`src/rtl/fetch_unit_if.sv`:
```
// Fetch-stage bus: the instruction-memory request/return pair, the redirect
// input and the valid/ready handshake towards decode.
interface fetch_unit_if;
  logic [31:0] imem_addr;
  logic [31:0] imem_rdata;
  logic        redirect_valid;
  logic [31:0] redirect_pc;
  logic        if_valid;
  logic        id_ready;
  logic [31:0] if_instr;
  logic [31:0] if_pc;
  logic        if_misalign;

  modport master (
    output imem_addr, if_valid, if_instr, if_pc, if_misalign,
    input  imem_rdata, redirect_valid, redirect_pc, id_ready
  );

  modport slave (
    input  imem_addr, if_valid, if_instr, if_pc, if_misalign,
    output imem_rdata, redirect_valid, redirect_pc, id_ready
  );
endinterface

```
`src/rtl/fetch_unit.sv`:
```
// fetch_unit: owns the PC, issues word reads to a 1-cycle synchronous imem and buffers
// {pc, instr} in a 2-entry skid FIFO for decode. Option macro: FETCH_MISALIGN_TRAP_EN.
module fetch_unit #(
  parameter logic [31:0] RESET_PC   = 32'h0000_0000,
  parameter logic [31:0] PC_STEP    = 32'd4,
  parameter int          FIFO_DEPTH = 2
) (
  input logic          clk,
  input logic          reset,
  fetch_unit_if.master bus
);

  localparam logic [2:0] DEPTH = 3'(FIFO_DEPTH);

  typedef struct packed {
    logic [31:0] pc;
    logic [31:0] instr;
`ifdef FETCH_MISALIGN_TRAP_EN
    logic        misalign;
`endif
  } entry_t;

  logic [31:0] pc_q, pc_d;
  logic        inflight_q, inflight_d;
  logic [31:0] inflight_pc_q, inflight_pc_d;
  entry_t      fifo_q [2];
  entry_t      fifo_d [2];
  logic        rd_ptr_q, rd_ptr_d;
  logic        wr_ptr_q, wr_ptr_d;
  logic [1:0]  count_q, count_d;

  logic        pop;
  logic        push;
  logic        issue;
  logic [2:0]  occupancy;
  logic [31:0] target_pc;
  entry_t      push_entry;

`ifdef FETCH_MISALIGN_TRAP_EN
  logic        halt_q, halt_d;
  logic        trap_pend_q, trap_pend_d;
  logic [31:0] trap_pc_q, trap_pc_d;
  logic        target_misaligned;
`else
  logic        unused_redirect_lo;
  assign unused_redirect_lo = ^bus.redirect_pc[1:0];
`endif

  assign pop = (count_q != 2'd0) && bus.id_ready;

  always_comb begin
    // NOTE: next-state logic uses blocking '=' and defaults every variable it
    // writes before any branch, so no path can infer a latch.
    pc_d             = pc_q;
    inflight_d       = 1'b0;
    inflight_pc_d    = inflight_pc_q;
    fifo_d           = fifo_q;
    rd_ptr_d         = rd_ptr_q;
    wr_ptr_d         = wr_ptr_q;
    count_d          = count_q;
    push_entry.pc    = inflight_pc_q;
    push_entry.instr = bus.imem_rdata;
    // Credit: a slot is free for a new read once buffered + in-flight fits, counting this pop.
    occupancy        = {1'b0, count_q} + {2'b00, inflight_q};
    issue            = !bus.redirect_valid && (occupancy < DEPTH + {2'b00, pop});
    push             = !bus.redirect_valid && inflight_q;
`ifdef FETCH_MISALIGN_TRAP_EN
    halt_d              = halt_q;
    trap_pend_d         = 1'b0;
    trap_pc_d           = trap_pc_q;
    push_entry.misalign = 1'b0;
    target_pc           = bus.redirect_pc;
    target_misaligned   = (bus.redirect_pc[1:0] != 2'b00);
    issue               = issue && !halt_q;
    // The trap marker is the only push while halted, so it never collides with a return.
    if (trap_pend_q) begin
      push                = !bus.redirect_valid;
      push_entry.pc       = trap_pc_q;
      push_entry.instr    = 32'h0000_0013;
      push_entry.misalign = 1'b1;
    end
`else
    target_pc = {bus.redirect_pc[31:2], 2'b00};
`endif

    if (bus.redirect_valid) begin
      count_d  = 2'd0;
      rd_ptr_d = 1'b0;
      wr_ptr_d = 1'b0;
`ifdef FETCH_MISALIGN_TRAP_EN
      halt_d      = target_misaligned;
      trap_pend_d = target_misaligned;
      if (target_misaligned) trap_pc_d = target_pc;
      else                   pc_d      = target_pc;
`else
      pc_d = target_pc;
`endif
    end else begin
      if (issue) begin
        inflight_d    = 1'b1;
        inflight_pc_d = pc_q;
        pc_d          = pc_q + PC_STEP;
      end
      if (push) begin
        fifo_d[wr_ptr_q] = push_entry;
        wr_ptr_d         = !wr_ptr_q;
      end
      if (pop) rd_ptr_d = !rd_ptr_q;
      count_d = count_q + {1'b0, push} - {1'b0, pop};
    end
  end

  // NOTE: the two FIFO slots are reset as well, because the head must read
  // as zero while reset is asserted.
  always_ff @(posedge clk or negedge reset) begin
    if (!reset) begin
      pc_q          <= RESET_PC;
      inflight_q    <= 1'b0;
      inflight_pc_q <= '0;
      fifo_q[0]     <= '0;
      fifo_q[1]     <= '0;
      rd_ptr_q      <= 1'b0;
      wr_ptr_q      <= 1'b0;
      count_q       <= 2'd0;
`ifdef FETCH_MISALIGN_TRAP_EN
      halt_q        <= 1'b0;
      trap_pend_q   <= 1'b0;
      trap_pc_q     <= '0;
`endif
    end else begin
      pc_q          <= pc_d;
      inflight_q    <= inflight_d;
      inflight_pc_q <= inflight_pc_d;
      fifo_q        <= fifo_d;
      rd_ptr_q      <= rd_ptr_d;
      wr_ptr_q      <= wr_ptr_d;
      count_q       <= count_d;
`ifdef FETCH_MISALIGN_TRAP_EN
      halt_q        <= halt_d;
      trap_pend_q   <= trap_pend_d;
      trap_pc_q     <= trap_pc_d;
`endif
    end
  end

  assign bus.imem_addr = pc_q;
  assign bus.if_valid  = (count_q != 2'd0);
  assign bus.if_instr  = fifo_q[rd_ptr_q].instr;
  assign bus.if_pc     = fifo_q[rd_ptr_q].pc;
`ifdef FETCH_MISALIGN_TRAP_EN
  assign bus.if_misalign = fifo_q[rd_ptr_q].misalign;
`else
  assign bus.if_misalign = 1'b0;
`endif

  a_no_push_full: assert property (@(posedge clk) disable iff (!reset)
    !(push && count_q == 2'd2));
  a_no_pop_empty: assert property (@(posedge clk) disable iff (!reset)
    !(pop && count_q == 2'd0));

endmodule
```
`src/flat_wrapper.sv`:
```
// flat-port wrapper written by rule: the top's interface ports become plain ports
module fetch_unit_flat 
#(
  parameter logic [31:0] RESET_PC   = 32'h0000_0000,
  parameter logic [31:0] PC_STEP    = 32'd4,
  parameter int          FIFO_DEPTH = 2
)
  (clk, reset, bus_imem_addr, bus_if_valid, bus_if_instr, bus_if_pc, bus_if_misalign, bus_imem_rdata, bus_redirect_valid, bus_redirect_pc, bus_id_ready);
  fetch_unit_if bus_i ();
  input logic clk;
  input logic reset;
  output wire logic [$bits(bus_i.imem_addr)-1:0] bus_imem_addr;
  output wire logic [$bits(bus_i.if_valid)-1:0] bus_if_valid;
  output wire logic [$bits(bus_i.if_instr)-1:0] bus_if_instr;
  output wire logic [$bits(bus_i.if_pc)-1:0] bus_if_pc;
  output wire logic [$bits(bus_i.if_misalign)-1:0] bus_if_misalign;
  input wire logic [$bits(bus_i.imem_rdata)-1:0] bus_imem_rdata;
  input wire logic [$bits(bus_i.redirect_valid)-1:0] bus_redirect_valid;
  input wire logic [$bits(bus_i.redirect_pc)-1:0] bus_redirect_pc;
  input wire logic [$bits(bus_i.id_ready)-1:0] bus_id_ready;
  assign bus_imem_addr = bus_i.imem_addr;
  assign bus_if_valid = bus_i.if_valid;
  assign bus_if_instr = bus_i.if_instr;
  assign bus_if_pc = bus_i.if_pc;
  assign bus_if_misalign = bus_i.if_misalign;
  assign bus_i.imem_rdata = bus_imem_rdata;
  assign bus_i.redirect_valid = bus_redirect_valid;
  assign bus_i.redirect_pc = bus_redirect_pc;
  assign bus_i.id_ready = bus_id_ready;
  fetch_unit #(.RESET_PC(RESET_PC), .PC_STEP(PC_STEP), .FIFO_DEPTH(FIFO_DEPTH)) u_core (.clk(clk), .reset(reset), .bus(bus_i));
endmodule
```
`config.mk`:
```
export PLATFORM = asap7
export DESIGN_NAME = fetch_unit_flat
export DESIGN_NICKNAME = d
export VERILOG_FILES = /design/src/rtl/fetch_unit_if.sv /design/src/rtl/fetch_unit.sv /design/src/flat_wrapper.sv
export SDC_FILE = /design/constraint.sdc
export NUM_CORES = 1
export LEC_CHECK = 0
export BUFFER_PORTS_ARGS = -buffer_cell BUFx4_ASAP7_75t_R
export CAP_MARGIN = 20
export CORE_MARGIN = 2.5
export CORE_UTILIZATION = 55
export CORNER = BC
export CTS_CLUSTER_SIZE = 14
export DETAILED_ROUTE_END_ITERATION = 7
export PLACE_DENSITY = 0.75
export SYNTH_ARGS = -nofsm -noshare
export SYNTH_HDL_FRONTEND = slang
export SYNTH_SLANG_ARGS = --single-unit
```
`constraint.sdc`:
```
# times in ps, capacitances in fF
create_clock -name clk -period 256 [get_ports clk]
set_input_delay 64 -clock clk [delete_from_list [all_inputs] [get_ports clk]]
set_output_delay 64 -clock clk [all_outputs]
set_load 0.5 [all_outputs]
```
==> results of run 1 <==
per-layer routing:
layer	wire [µm]	track usage, %	vias up
M4	420	3.71	99
M3	1450	15.3	618
M6	0	0	0
M2	1150	19.5	5458
M5	109	2.25	0
M7	0	0	-
M1	-	-	3582
repair_timing:
| action | in CTS | in global routing |
|---|---|---|
| hold buffers | 0 | 0 |
| gates cloned | 4 | 6 |
| setup endpoints to repair | 62 | 62 |
| resized for setup | 40 | 89 |
| setup buffers | 3 | 3 |
| pin swaps | 9 | 36 |
cell usage after synthesis (all sizes together):
| cell | count |
|---|---|
| OR5 | 5 |
| XNOR2 | 3 |
| INV | 102 |
| AO222 | 3 |
| AO221 | 12 |
| NOR3 | 1 |
| AO31 | 2 |
| OR4 | 9 |
| TIEHI | 1 |
| NOR2 | 44 |
| AO32 | 8 |
| AO22 | 4 |
| AOI221 | 1 |
| XOR2 | 1 |
| OAI21 | 6 |
| OA21 | 120 |
| OR3 | 16 |
| NAND3 | 1 |
| AOI22 | 1 |
| AND4 | 4 |
| NAND2 | 123 |
| DFFASRHQN | 189 |
| BUF | 65 |
| OA211 | 1 |
| OR2 | 6 |
| AND5 | 2 |
| AND3 | 8 |
| AND2 | 75 |
| AO21 | 88 |
| AOI21 | 39 |
| TIELO | 1 |
worst max path at each step:
stage,to,cells past startpoint
CTS,bus_if_instr[26],5
global placement,u_core.bus.imem_addr[23],7
floorplan,u_core.bus.imem_addr[21],8
finish,bus_if_pc[16],6
detailed placement,u_core.bus.imem_addr[23],7
global route,bus_if_instr[25],6
sequential cells by signal, indices dropped and copies added (netlist names):
| signal | flops |
|---|---|
| u_core.inflight_q | 1 |
| u_core.count_q | 2 |
| u_core.fifo_q | 124 |
| u_core.bus.imem_addr | 30 |
| u_core.wr_ptr_q | 1 |
| u_core.inflight_pc_q | 30 |
| u_core.rd_ptr_q | 1 |
cell families (layout without fill, tap and decap cells):
kind of cell | Yosys count | in the layout
and+or+nand+nor | 294 | 294
DFF | 189 | 189
buffers and inverters | 167 | 335
other | 2 | 194
xor gates and xnor gates | 4 | 4
AOI/OAI and AO/OA | 285 | 285
placed cells by master, fill, tap and decap left out, types with 8 or more instances in the layout:
cell / synthesis / layout
AND2x2: 75 / 75
AO21x1: 88 / 88
AO221x1: 12 / 11
AO32x1: 8 / 8
AOI21x1: 39 / 39
BUFx10: 0 / 18
BUFx3: 1 / 17
BUFx4: 0 / 129
BUFx6f: 1 / 44
DFFASRHQNx1: 189 / 189
INVx1: 101 / 101
NAND2x1: 123 / 67
NAND2x2: 0 / 56
NOR2x1: 44 / 44
OA21x2: 120 / 120
OR3x1: 16 / 16
OR4x1: 9 / 9
TIEHIx1: 1 / 189
power by group:
part,switching (W),internal (W)
clock network,0.000432,0.000441
logic,0.000610,0.000974
registers,0.000270,0.00150
total,0.00131,0.00291
per-stage QoR:
stage          setup slack [ps]  area, µm²  TNS, ps  hold WS, ps
5_1_grt                   -22.6        178     -991         5.46
3_5_place_dp               15.2        165        0         39.8
2_1_floorplan              25.2        146        0         38.4
6_report                  -15.2        178     -530         6.50
3_3_place_gp               16.7        165        0         39.5
4_1_cts                   -9.96        172     -452         10.4
final cells by class:
cell class | count | area [µm²]
Sequential cell | 189 | 71.6
Fill cell | 1244 | 64.9
Multi-Input combinational cell | 583 | 60.1
Timing Repair Buffer | 201 | 24.6
Tie cell | 194 | 8.49
Inverter | 102 | 4.48
Clock buffer | 21 | 3.86
Tap cell | 114 | 3.32
Clock inverter | 11 | 1.22
==> flow_metrics.env, run 1 <==
export IMPL_gp_congestion=0.534
export IMPL_synthAdderAreaFrac_pct=0
export IMPL_start_util_pct=56.8
export IMPL_vias=9757
export IMPL_outcome="finished with violations"
export IMPL_ys_types=34
export IMPL_grt_overflow=0
export IMPL_worst_slack_ps=-15.2
export IMPL_clk_path_buf_depth=2
export IMPL_fp_dieH_um=20.8
export IMPL_core_um2=243
export IMPL_htree_levels=4
export IMPL_area_delta_synth_final_pct=29.0
export IMPL_drt_first_pass_iters=4
export IMPL_synth_area_um2=138
export IMPL_grt_pass1_vias=8697
export IMPL_yosys_top_cells_area="DFFASRHQNx1 52%, OA21x2 8.9%, NAND2x1 7.8%"
export IMPL_drtIter0Drc=252
export IMPL_finalWirelength_um=3130
export IMPL_ys_ff_latch=189
export IMPL_final_util_pct=73.2
export IMPL_r2r_end="u_core.bus.imem_addr[21]"
export IMPL_final_cells=1415
export IMPL_cts_tree="built"
export IMPL_fin_crit_sh_pct=106
export IMPL_min_period_ps=271
export IMPL_cts_buffers=17
export IMPL_die_area_um2=434
export IMPL_post_drt_wl_per_cell_um=2.21
export IMPL_crit_family="buffers and inverters"
export IMPL_hold_viol_final=0
export IMPL_synth_xor_area_share_pct=0.466
export IMPL_reg2reg_depth=5
export IMPL_violations="negative setup slack"
export IMPL_synth_compound_area_share_pct=21.7
export IMPL_clkSlewWorstSetupHoldPaths_ps=17
export IMPL_start_kind="flip-flop"
export IMPL_cp_required_ps=192
export IMPL_hpwl_um=2140
export IMPL_cts_sinks=189
export IMPL_worstPathArrival_ps=207
export IMPL_synth_top_area_share_pct=52.0
export IMPL_via_per_inst=6.90
export IMPL_slowest_delay_ps=43
export IMPL_place_inst=1367
export IMPL_drive_gt1_share_pct=38.7
export IMPL_crit_buf_inv=4
export IMPL_drc_errors=0
export IMPL_nNetsFinal=1356
export IMPL_r2r_slack_ps=25
export IMPL_ys_seq_area_share_pct=52.0
export IMPL_crit_type="reg -> out"
export IMPL_grt_pass1_wl_um=4650
export IMPL_io_buffers=158
export IMPL_end_kind="primary output"
export IMPL_worst_slew_pin_slew_ps=91.4
export IMPL_cp_cell_sequence="BUFx6f -> BUFx3 -> BUFx16f -> NAND2x1 -> OA21x2 -> BUFx4"
export IMPL_rows=57
export IMPL_power_leakage_nw=97.7
export IMPL_fp_dieW_um=20.8
export IMPL_synth_cells=941
export IMPL_synth_avg_cell_area_um2=0.146
export IMPL_slew_headroom_pct=71.4
export IMPL_drv_cap=0
export IMPL_track_usage_pct=8.28
export IMPL_synth_top_area_cell="DFFASRHQNx1"
export IMPL_grt_max_degree=59
export IMPL_antennaDiodeCount=0
export IMPL_max_freq_mhz=3690
export IMPL_holdCritPathClass="in -> async"
export IMPL_crit_path_start="u_core.rd_ptr_q"
export IMPL_synth_simple_area_share_pct=19.1
export IMPL_worstSkewPairLatency_ps=64
export IMPL_cp_max_fo=8
export IMPL_antenna_left=0
export IMPL_rsz0062_at_grt="yes"
export IMPL_power_density_mw_per_mm2=23800
export IMPL_skew_ps=5.35
export IMPL_finalPower_w=0.00422
export IMPL_vdd_drop_max_v=0.00887
export IMPL_yosysWarnings=1
export IMPL_synth_comb_area_leader="compound AO/OA/AOI/OAI gates"
export IMPL_setup_violations=62
export IMPL_root_buffer="BUFx4"
export IMPL_ioPinCount=166
export IMPL_cp_slowest_cell="DFFASRHQNx1"
export IMPL_drv_slew=0
export IMPL_worstReg2RegStart="u_core.bus.imem_addr[2]"
No activity file was read; power rests on OpenSTA's default activity.
==> run 2, diff against run 1 <==
Settings changed: TNS_END_PERCENT set to 20.
==> run 2 against run 1 <==
  * The flow still finishes with violations (negative setup slack)
  * Clock skew fell by 0.37 ps
  * Global-route usage hardly changed
  * Register-to-register slack is essentially flat
  * Power shrank 3.0%
  * Combinational power is 6% lower
  * Cell count decreased by 0.71%
  * Critical path depth fell by 1
  * Clock power about the same
  * Highest routed layer unchanged
==> flow_metrics.env, run 2 (synthesis results as in run 1) <==
export IMPL_cts_buffers=17
export IMPL_largest_register="u_core.fifo_q"
export IMPL_worstReg2RegStart="u_core.bus.imem_addr[2]"
export IMPL_start_kind="flip-flop"
export IMPL_drive_gt1_share_pct=35.4
export IMPL_min_period_ps=277
export IMPL_drtIter0Drc=267
export IMPL_violations="negative setup slack"
export IMPL_outcome="finished with violations"
export IMPL_grt_pass1_wl_um=4640
export IMPL_track_usage_pct=8.26
export IMPL_drv_cap=0
export IMPL_end_kind="primary output"
export IMPL_die_area_um2=434
export IMPL_wl_m4_um=394
export IMPL_antennaDiodeCount=0
export IMPL_fp_dieH_um=20.8
export IMPL_mostFrequentLayoutCells="189 x DFFASRHQNx1, 189 x TIEHIx1, 141 x BUFx4"
export IMPL_max_freq_mhz=3610
export IMPL_grt_overflow=0
export IMPL_start_util_pct=56.8
export IMPL_htree_levels=4
export IMPL_via_per_inst=6.88
export IMPL_reg2reg_depth=5
export IMPL_slew_headroom_pct=71.7
export IMPL_fp_dieW_um=20.8
export IMPL_finalWirelength_um=3030
export IMPL_grt_pass1_vias=8667
export IMPL_drv_slew=0
export IMPL_rsz0062_at_grt="yes"
export IMPL_post_drt_wl_per_cell_um=2.16
export IMPL_holdCritPathClass="in -> async"
export IMPL_wl_m3_um=1410
export IMPL_crit_type="reg -> out"
export IMPL_vdd_drop_max_v=0.00873
export IMPL_crit_path_start="u_core.rd_ptr_q"
export IMPL_clkSlewWorstSetupHoldPaths_ps=15
export IMPL_dp_slack_ps=15.2
export IMPL_nNetsFinal=1346
export IMPL_ioPinCount=166
export IMPL_final_util_pct=71.2
export IMPL_largest_register_ffs=124
export IMPL_drc_errors=0
export IMPL_cts_sinks=189
export IMPL_gp_congestion=0.534
export IMPL_fin_crit_sh_pct=108
export IMPL_hpwl_um=2140
export IMPL_vias=9671
export IMPL_rows=57
export IMPL_fin_tns_setup_ps=-755
export IMPL_grt_max_degree=59
export IMPL_core_um2=243
export IMPL_worstSkewPairLatency_ps=64
export IMPL_cp_max_fo=34
export IMPL_root_buffer="BUFx4"
export IMPL_io_buffers=158
export IMPL_drt_first_pass_iters=4
export IMPL_hold_viol_final=0
export IMPL_area_delta_synth_final_pct=25.3
export IMPL_top_layer="M5"
export IMPL_antenna_left=0
export IMPL_clk_path_buf_depth=2
export IMPL_wl_m2_um=1130
export IMPL_power_leakage_nw=89.9
export IMPL_postCtsHoldBufs=0
export IMPL_worst_slew_pin_slew_ps=90.5
export IMPL_cts_tree="built"
export IMPL_worst_slack_ps=-20.6
export IMPL_setup_violations=62
export IMPL_cp_required_ps=192
export IMPL_worstPathArrival_ps=213
export IMPL_power_density_mw_per_mm2=23700
export IMPL_skew_ps=4.97
run 2: cell types whose count changed in the layout (fill, tap and decap cells not counted):
cell     previous run  this run
BUFx12f             3         1
NAND2x1            67       104
BUFx10             18        16
BUFx4f              0         1
BUFx16f             5         2
BUFx6f             44        28
BUFx4             129       141
NAND2x2            56        19
run 2: power by group:
group / switching [W] / internal [W] / total (W)
Sequential: 0.000244 / 0.00150 / 0.00174
Clock: 0.000432 / 0.000441 / 0.000873
Combinational: 0.000584 / 0.000899 / 0.00148
Total: 0.00126 / 0.00284 / 0.00410
run 2: path summary, 6_finish.rpt:
check	endpoint	slack, ps
worst max-delay path	bus_if_instr[26]	-21
worst min-delay path	u_core.fifo_q[82]	8
worst max register to register	u_core.bus.imem_addr[21]	26
worst min register to register	u_core.fifo_q[111]	40
max in group asynchronous	u_core.fifo_q[99]	168
min in group clk	u_core.bus.imem_addr[18]	15
run 2: final cells by class:
| cell class | count | area [µm²] |
|---|---|---|
| flip-flops and latches | 189 | 71.6 |
| fillers | 1271 | 70.0 |
| multi-input cells | 583 | 57.9 |
| repair buffers | 191 | 21.8 |
| tie cells | 194 | 8.49 |
| inverters | 102 | 4.48 |
| clock buffers | 21 | 3.86 |
| well taps | 114 | 3.32 |
| clock inverters | 11 | 1.22 |
run 2: stage by stage:
| stage | total power [W] | std cells | hold slack, ps | instance area [µm²] |
|---|---|---|---|---|
| after floorplan | 0.00271 | 1133 | 38.4 | 146 |
| after global placement | 0.00316 | 1367 | 39.5 | 165 |
| after detailed placement | 0.00318 | 1367 | 39.8 | 165 |
| after CTS | 0.00409 | 1405 | 10.4 | 172 |
| after global routing | 0.00423 | 1405 | 5.95 | 173 |
| final | 0.00410 | 1405 | 7.52 | 173 |
run 2: timing repair:
action | 4_1_cts | 5_1_grt
setup buffers | 3 | 0
endpoints found under the setup margin | 62 | 62
pin swaps | 9 | 1
endpoints found under the hold margin | 0 | 0
gates resized for setup | 31 | 26
cloned | 3 | 0
run 2: critical path, stage by stage, from the launching register on:
cell and delay [ps]:
DFFASRHQNx1 43, BUFx6f 18, BUFx24 21, NAND2x1 19, OA21x2 18, BUFx4 17
run 2: metal layers:
layer,up-vias,global-route usage (%)
M7,-,0
M6,0,0
M5,0,2.25
M4,99,3.69
M3,587,15.2
M2,5423,19.5
M1,3562,-
==> run 3, diff against run 2 <==
--- a/config.mk
+++ b/config.mk
@@ -7,2 +7,3 @@
 export LEC_CHECK = 0
+export ABC_AREA = 1
 export BUFFER_PORTS_ARGS = -buffer_cell BUFx4_ASAP7_75t_R
@@ -14,3 +15,3 @@
 export DETAILED_ROUTE_END_ITERATION = 7
-export PLACE_DENSITY = 0.75
+export PLACE_DENSITY = 0.74
 export SYNTH_ARGS = -nofsm -noshare
==> constraint.sdc (replaced) <==
# times in ps, capacitances in fF
create_clock -name clk -period 256 [get_ports clk]
set_input_delay 25.6 -clock clk [delete_from_list [all_inputs] [get_ports clk]]
set_output_delay 25.6 -clock clk [all_outputs]
set_load 0.5 [all_outputs]
==> run 3 against run 2 <==
  * The flow now finishes without violations
  * Highest routed layer unchanged
  * Largest cell class unchanged
  * Critical path type unchanged
  * Via count increased by 11%
  * Combinational power increased by 74%
  * Cell count increased by 17%
==> flow_metrics.env, run 3 <==
export IMPL_outcome="finished clean"
export IMPL_nNetsFinal=1585
export IMPL_ys_flop_type="DFFASRHQNx1"
export IMPL_slew_headroom_pct=58.1
export IMPL_synth_cells=1062
export IMPL_synth_top_area_cell="DFFASRHQNx1"
export IMPL_drv_cap=0
export IMPL_drtIter0Drc=261
export IMPL_die_area_um2=457
export IMPL_wl_m3_um=1660
export IMPL_fin_crit_sh_pct=96.2
export IMPL_clkSlewWorstSetupHoldPaths_ps=16
export IMPL_skew_ps=5.47
export IMPL_core_um2=260
export IMPL_post_drt_wl_per_cell_um=2.05
export IMPL_cts_tree="built"
export IMPL_largest_register="u_core.fifo_q"
export IMPL_cp_max_fo=84
export IMPL_gr_usage_m3_pct=17.6
export IMPL_min_period_ps=246
export IMPL_top_usage_layer="M2"
export IMPL_mostFrequentLayoutCells="189 x DFFASRHQNx1, 189 x TIEHIx1, 161 x AO21x1"
export IMPL_drive_gt1_share_pct=30.0
export IMPL_cts_buffers=17
export IMPL_power_leakage_nw=90.5
export IMPL_power_density_mw_per_mm2=30200
export IMPL_dp_slack_ps=51.9
export IMPL_hpwl_um=2360
export IMPL_rsz0062_at_grt="no"
export IMPL_antennaDiodeCount=0
export IMPL_synth_top_area_share_pct=48.6
export IMPL_hold_viol_final=0
export IMPL_drv_slew=0
export IMPL_ys_types=28
export IMPL_synth_area_um2=147
export IMPL_fin_tns_setup_ps=0
export IMPL_worstPathArrival_ps=221
export IMPL_grt_overflow=0
export IMPL_synth_most_common_cell="DFFASRHQNx1"
export IMPL_crit_type="reg -> out"
export IMPL_worstSkewPairLatency_ps=65
export IMPL_yosys_top_cells_count="189 x DFFASRHQNx1, 161 x AO21x1, 137 x NOR2x1, 134 x INVx1, 109 x NAND2x1"
export IMPL_gp_congestion=0.537
export IMPL_ys_ff_latch=189
export IMPL_fp_dieH_um=21.4
export IMPL_root_buffer="BUFx4"
export IMPL_cp_cell_sequence="BUFx24 -> NOR2x1 -> AO21x1 -> BUFx4"
export IMPL_ys_seq_area_share_pct=48.6
export IMPL_worst_slack_ps=9.65
export IMPL_finalPower_w=0.00572
export IMPL_fp_dieW_um=21.4
export IMPL_yosys_top_cells_area="DFFASRHQNx1 49%, AO21x1 9.6%, NOR2x1 8.1%"
export IMPL_vdd_drop_max_v=0.0121
export IMPL_io_buffers=158
export IMPL_ioPinCount=166
export IMPL_antenna_left=0
export IMPL_synthArstFlopShare_pct=100
export IMPL_m2_usage_pct=19.7
export IMPL_area_delta_synth_final_pct=28.6
export IMPL_largest_register_ffs=124
export IMPL_cp_slowest_cell="DFFASRHQNx1"
export IMPL_via_per_inst=6.54
export IMPL_r2r_slack_ps=39
export IMPL_wl_m2_um=1180
export IMPL_grt_pass1_wl_um=5230
export IMPL_holdCritPathClass="in -> reg"
export IMPL_cts_sinks=189
export IMPL_start_util_pct=56.7
export IMPL_clk_path_buf_depth=2
export IMPL_max_freq_mhz=4060
export IMPL_yosysWarnings=1
export IMPL_end_kind="primary output"
export IMPL_grt_pass1_vias=9787
export IMPL_synth_avg_cell_area_um2=0.139
export IMPL_vias=10777
export IMPL_drt_first_pass_iters=4
export IMPL_finalWirelength_um=3380
export IMPL_slowest_delay_ps=53
export IMPL_cp_required_ps=230
export IMPL_wl_m4_um=414
export IMPL_htree_levels=4
export IMPL_use_m4_pct=3.55
export IMPL_setup_violations=0
export IMPL_start_kind="flip-flop"
export IMPL_grt_max_degree=85
export IMPL_drc_errors=0
export IMPL_rows=59
export IMPL_track_usage_pct=8.81
export IMPL_worst_slew_pin_slew_ps=134
## run 3: area by class of cell
cell class                 count  area (µm²)
sequential                   189        71.6
inverter                     140        6.21
clock inverter                13        3.27
multi-input combinational    652        63.3
tie                          194        8.49
timing repair buffer         323        29.5
clock buffer                  19        3.67
tap                          118        3.44
fill                        1361        70.3
## run 3: worst max-delay path: cells and delay by family, from the launching register on
kind / cells / cell delay [ps]
buf+inv: 2 / 51
compound gates: 1 / 18
flops: 1 / 53
simple gates: 1 / 18
## run 3: cells by family after synthesis
logic type / count (synthesis) / synth area share [%]
AOI/OAI and AO/OA: 301 / 20.5
DFF: 189 / 48.6
and+or+nand+nor: 336 / 20.6
buffers and inverters: 219 / 8.49
other: 2 / 0.0594
xor gates and xnor gates: 15 / 1.68
## run 3: through the flow
stage          hold WS (ps)  std cells  cell area (µm²)  utilization (%)
2_1_floorplan          8.70       1254              156                -
3_3_place_gp           45.3       1476              172             66.3
3_5_place_dp           45.4       1476              172             66.3
4_1_cts             0.00135       1637              189             72.6
5_1_grt              0.0374       1648              189             72.9
6_report               1.77       1648              189             72.9
## run 3: final timing paths
| kind | from | to | depth (start not counted) |
|---|---|---|---|
| worst max-delay path | u_core.rd_ptr_q | bus_if_pc[21] | 4 |
| worst min-delay path | bus_imem_rdata[10] | u_core.fifo_q[74] | 4 |
| worst max register to register | u_core.inflight_q | u_core.fifo_q[53] | 5 |
| worst min register to register | u_core.bus.imem_addr[5] | u_core.bus.imem_addr[5] | 1 |
| max in group asynchronous | reset | u_core.fifo_q[84] | 5 |
| min in group asynchronous | reset | u_core.fifo_q[69] | 4 |
## run 3: layer usage
metal / up-vias / share of wire (%)
M7: - / 0
M3: 647 / 49
M1: 4085 / -
M2: 5923 / 35
M6: 0 / 0
M5: 0 / 3.6
M4: 122 / 12
## run 3: what timing repair did
item | 4_1_cts | 5_1_grt
resized for setup | 0 | 1
setup buffers | 0 | 0
setup endpoints to repair | 0 | 8
hold endpoints to repair | 146 | 11
hold buffers | 129 | 11
## run 3: where the power goes
group	internal, W	switching (W)
sequential	0.00185	0.000368
combinational	0.00142	0.00115
clock	0.000451	0.000486
total	0.00372	0.00200
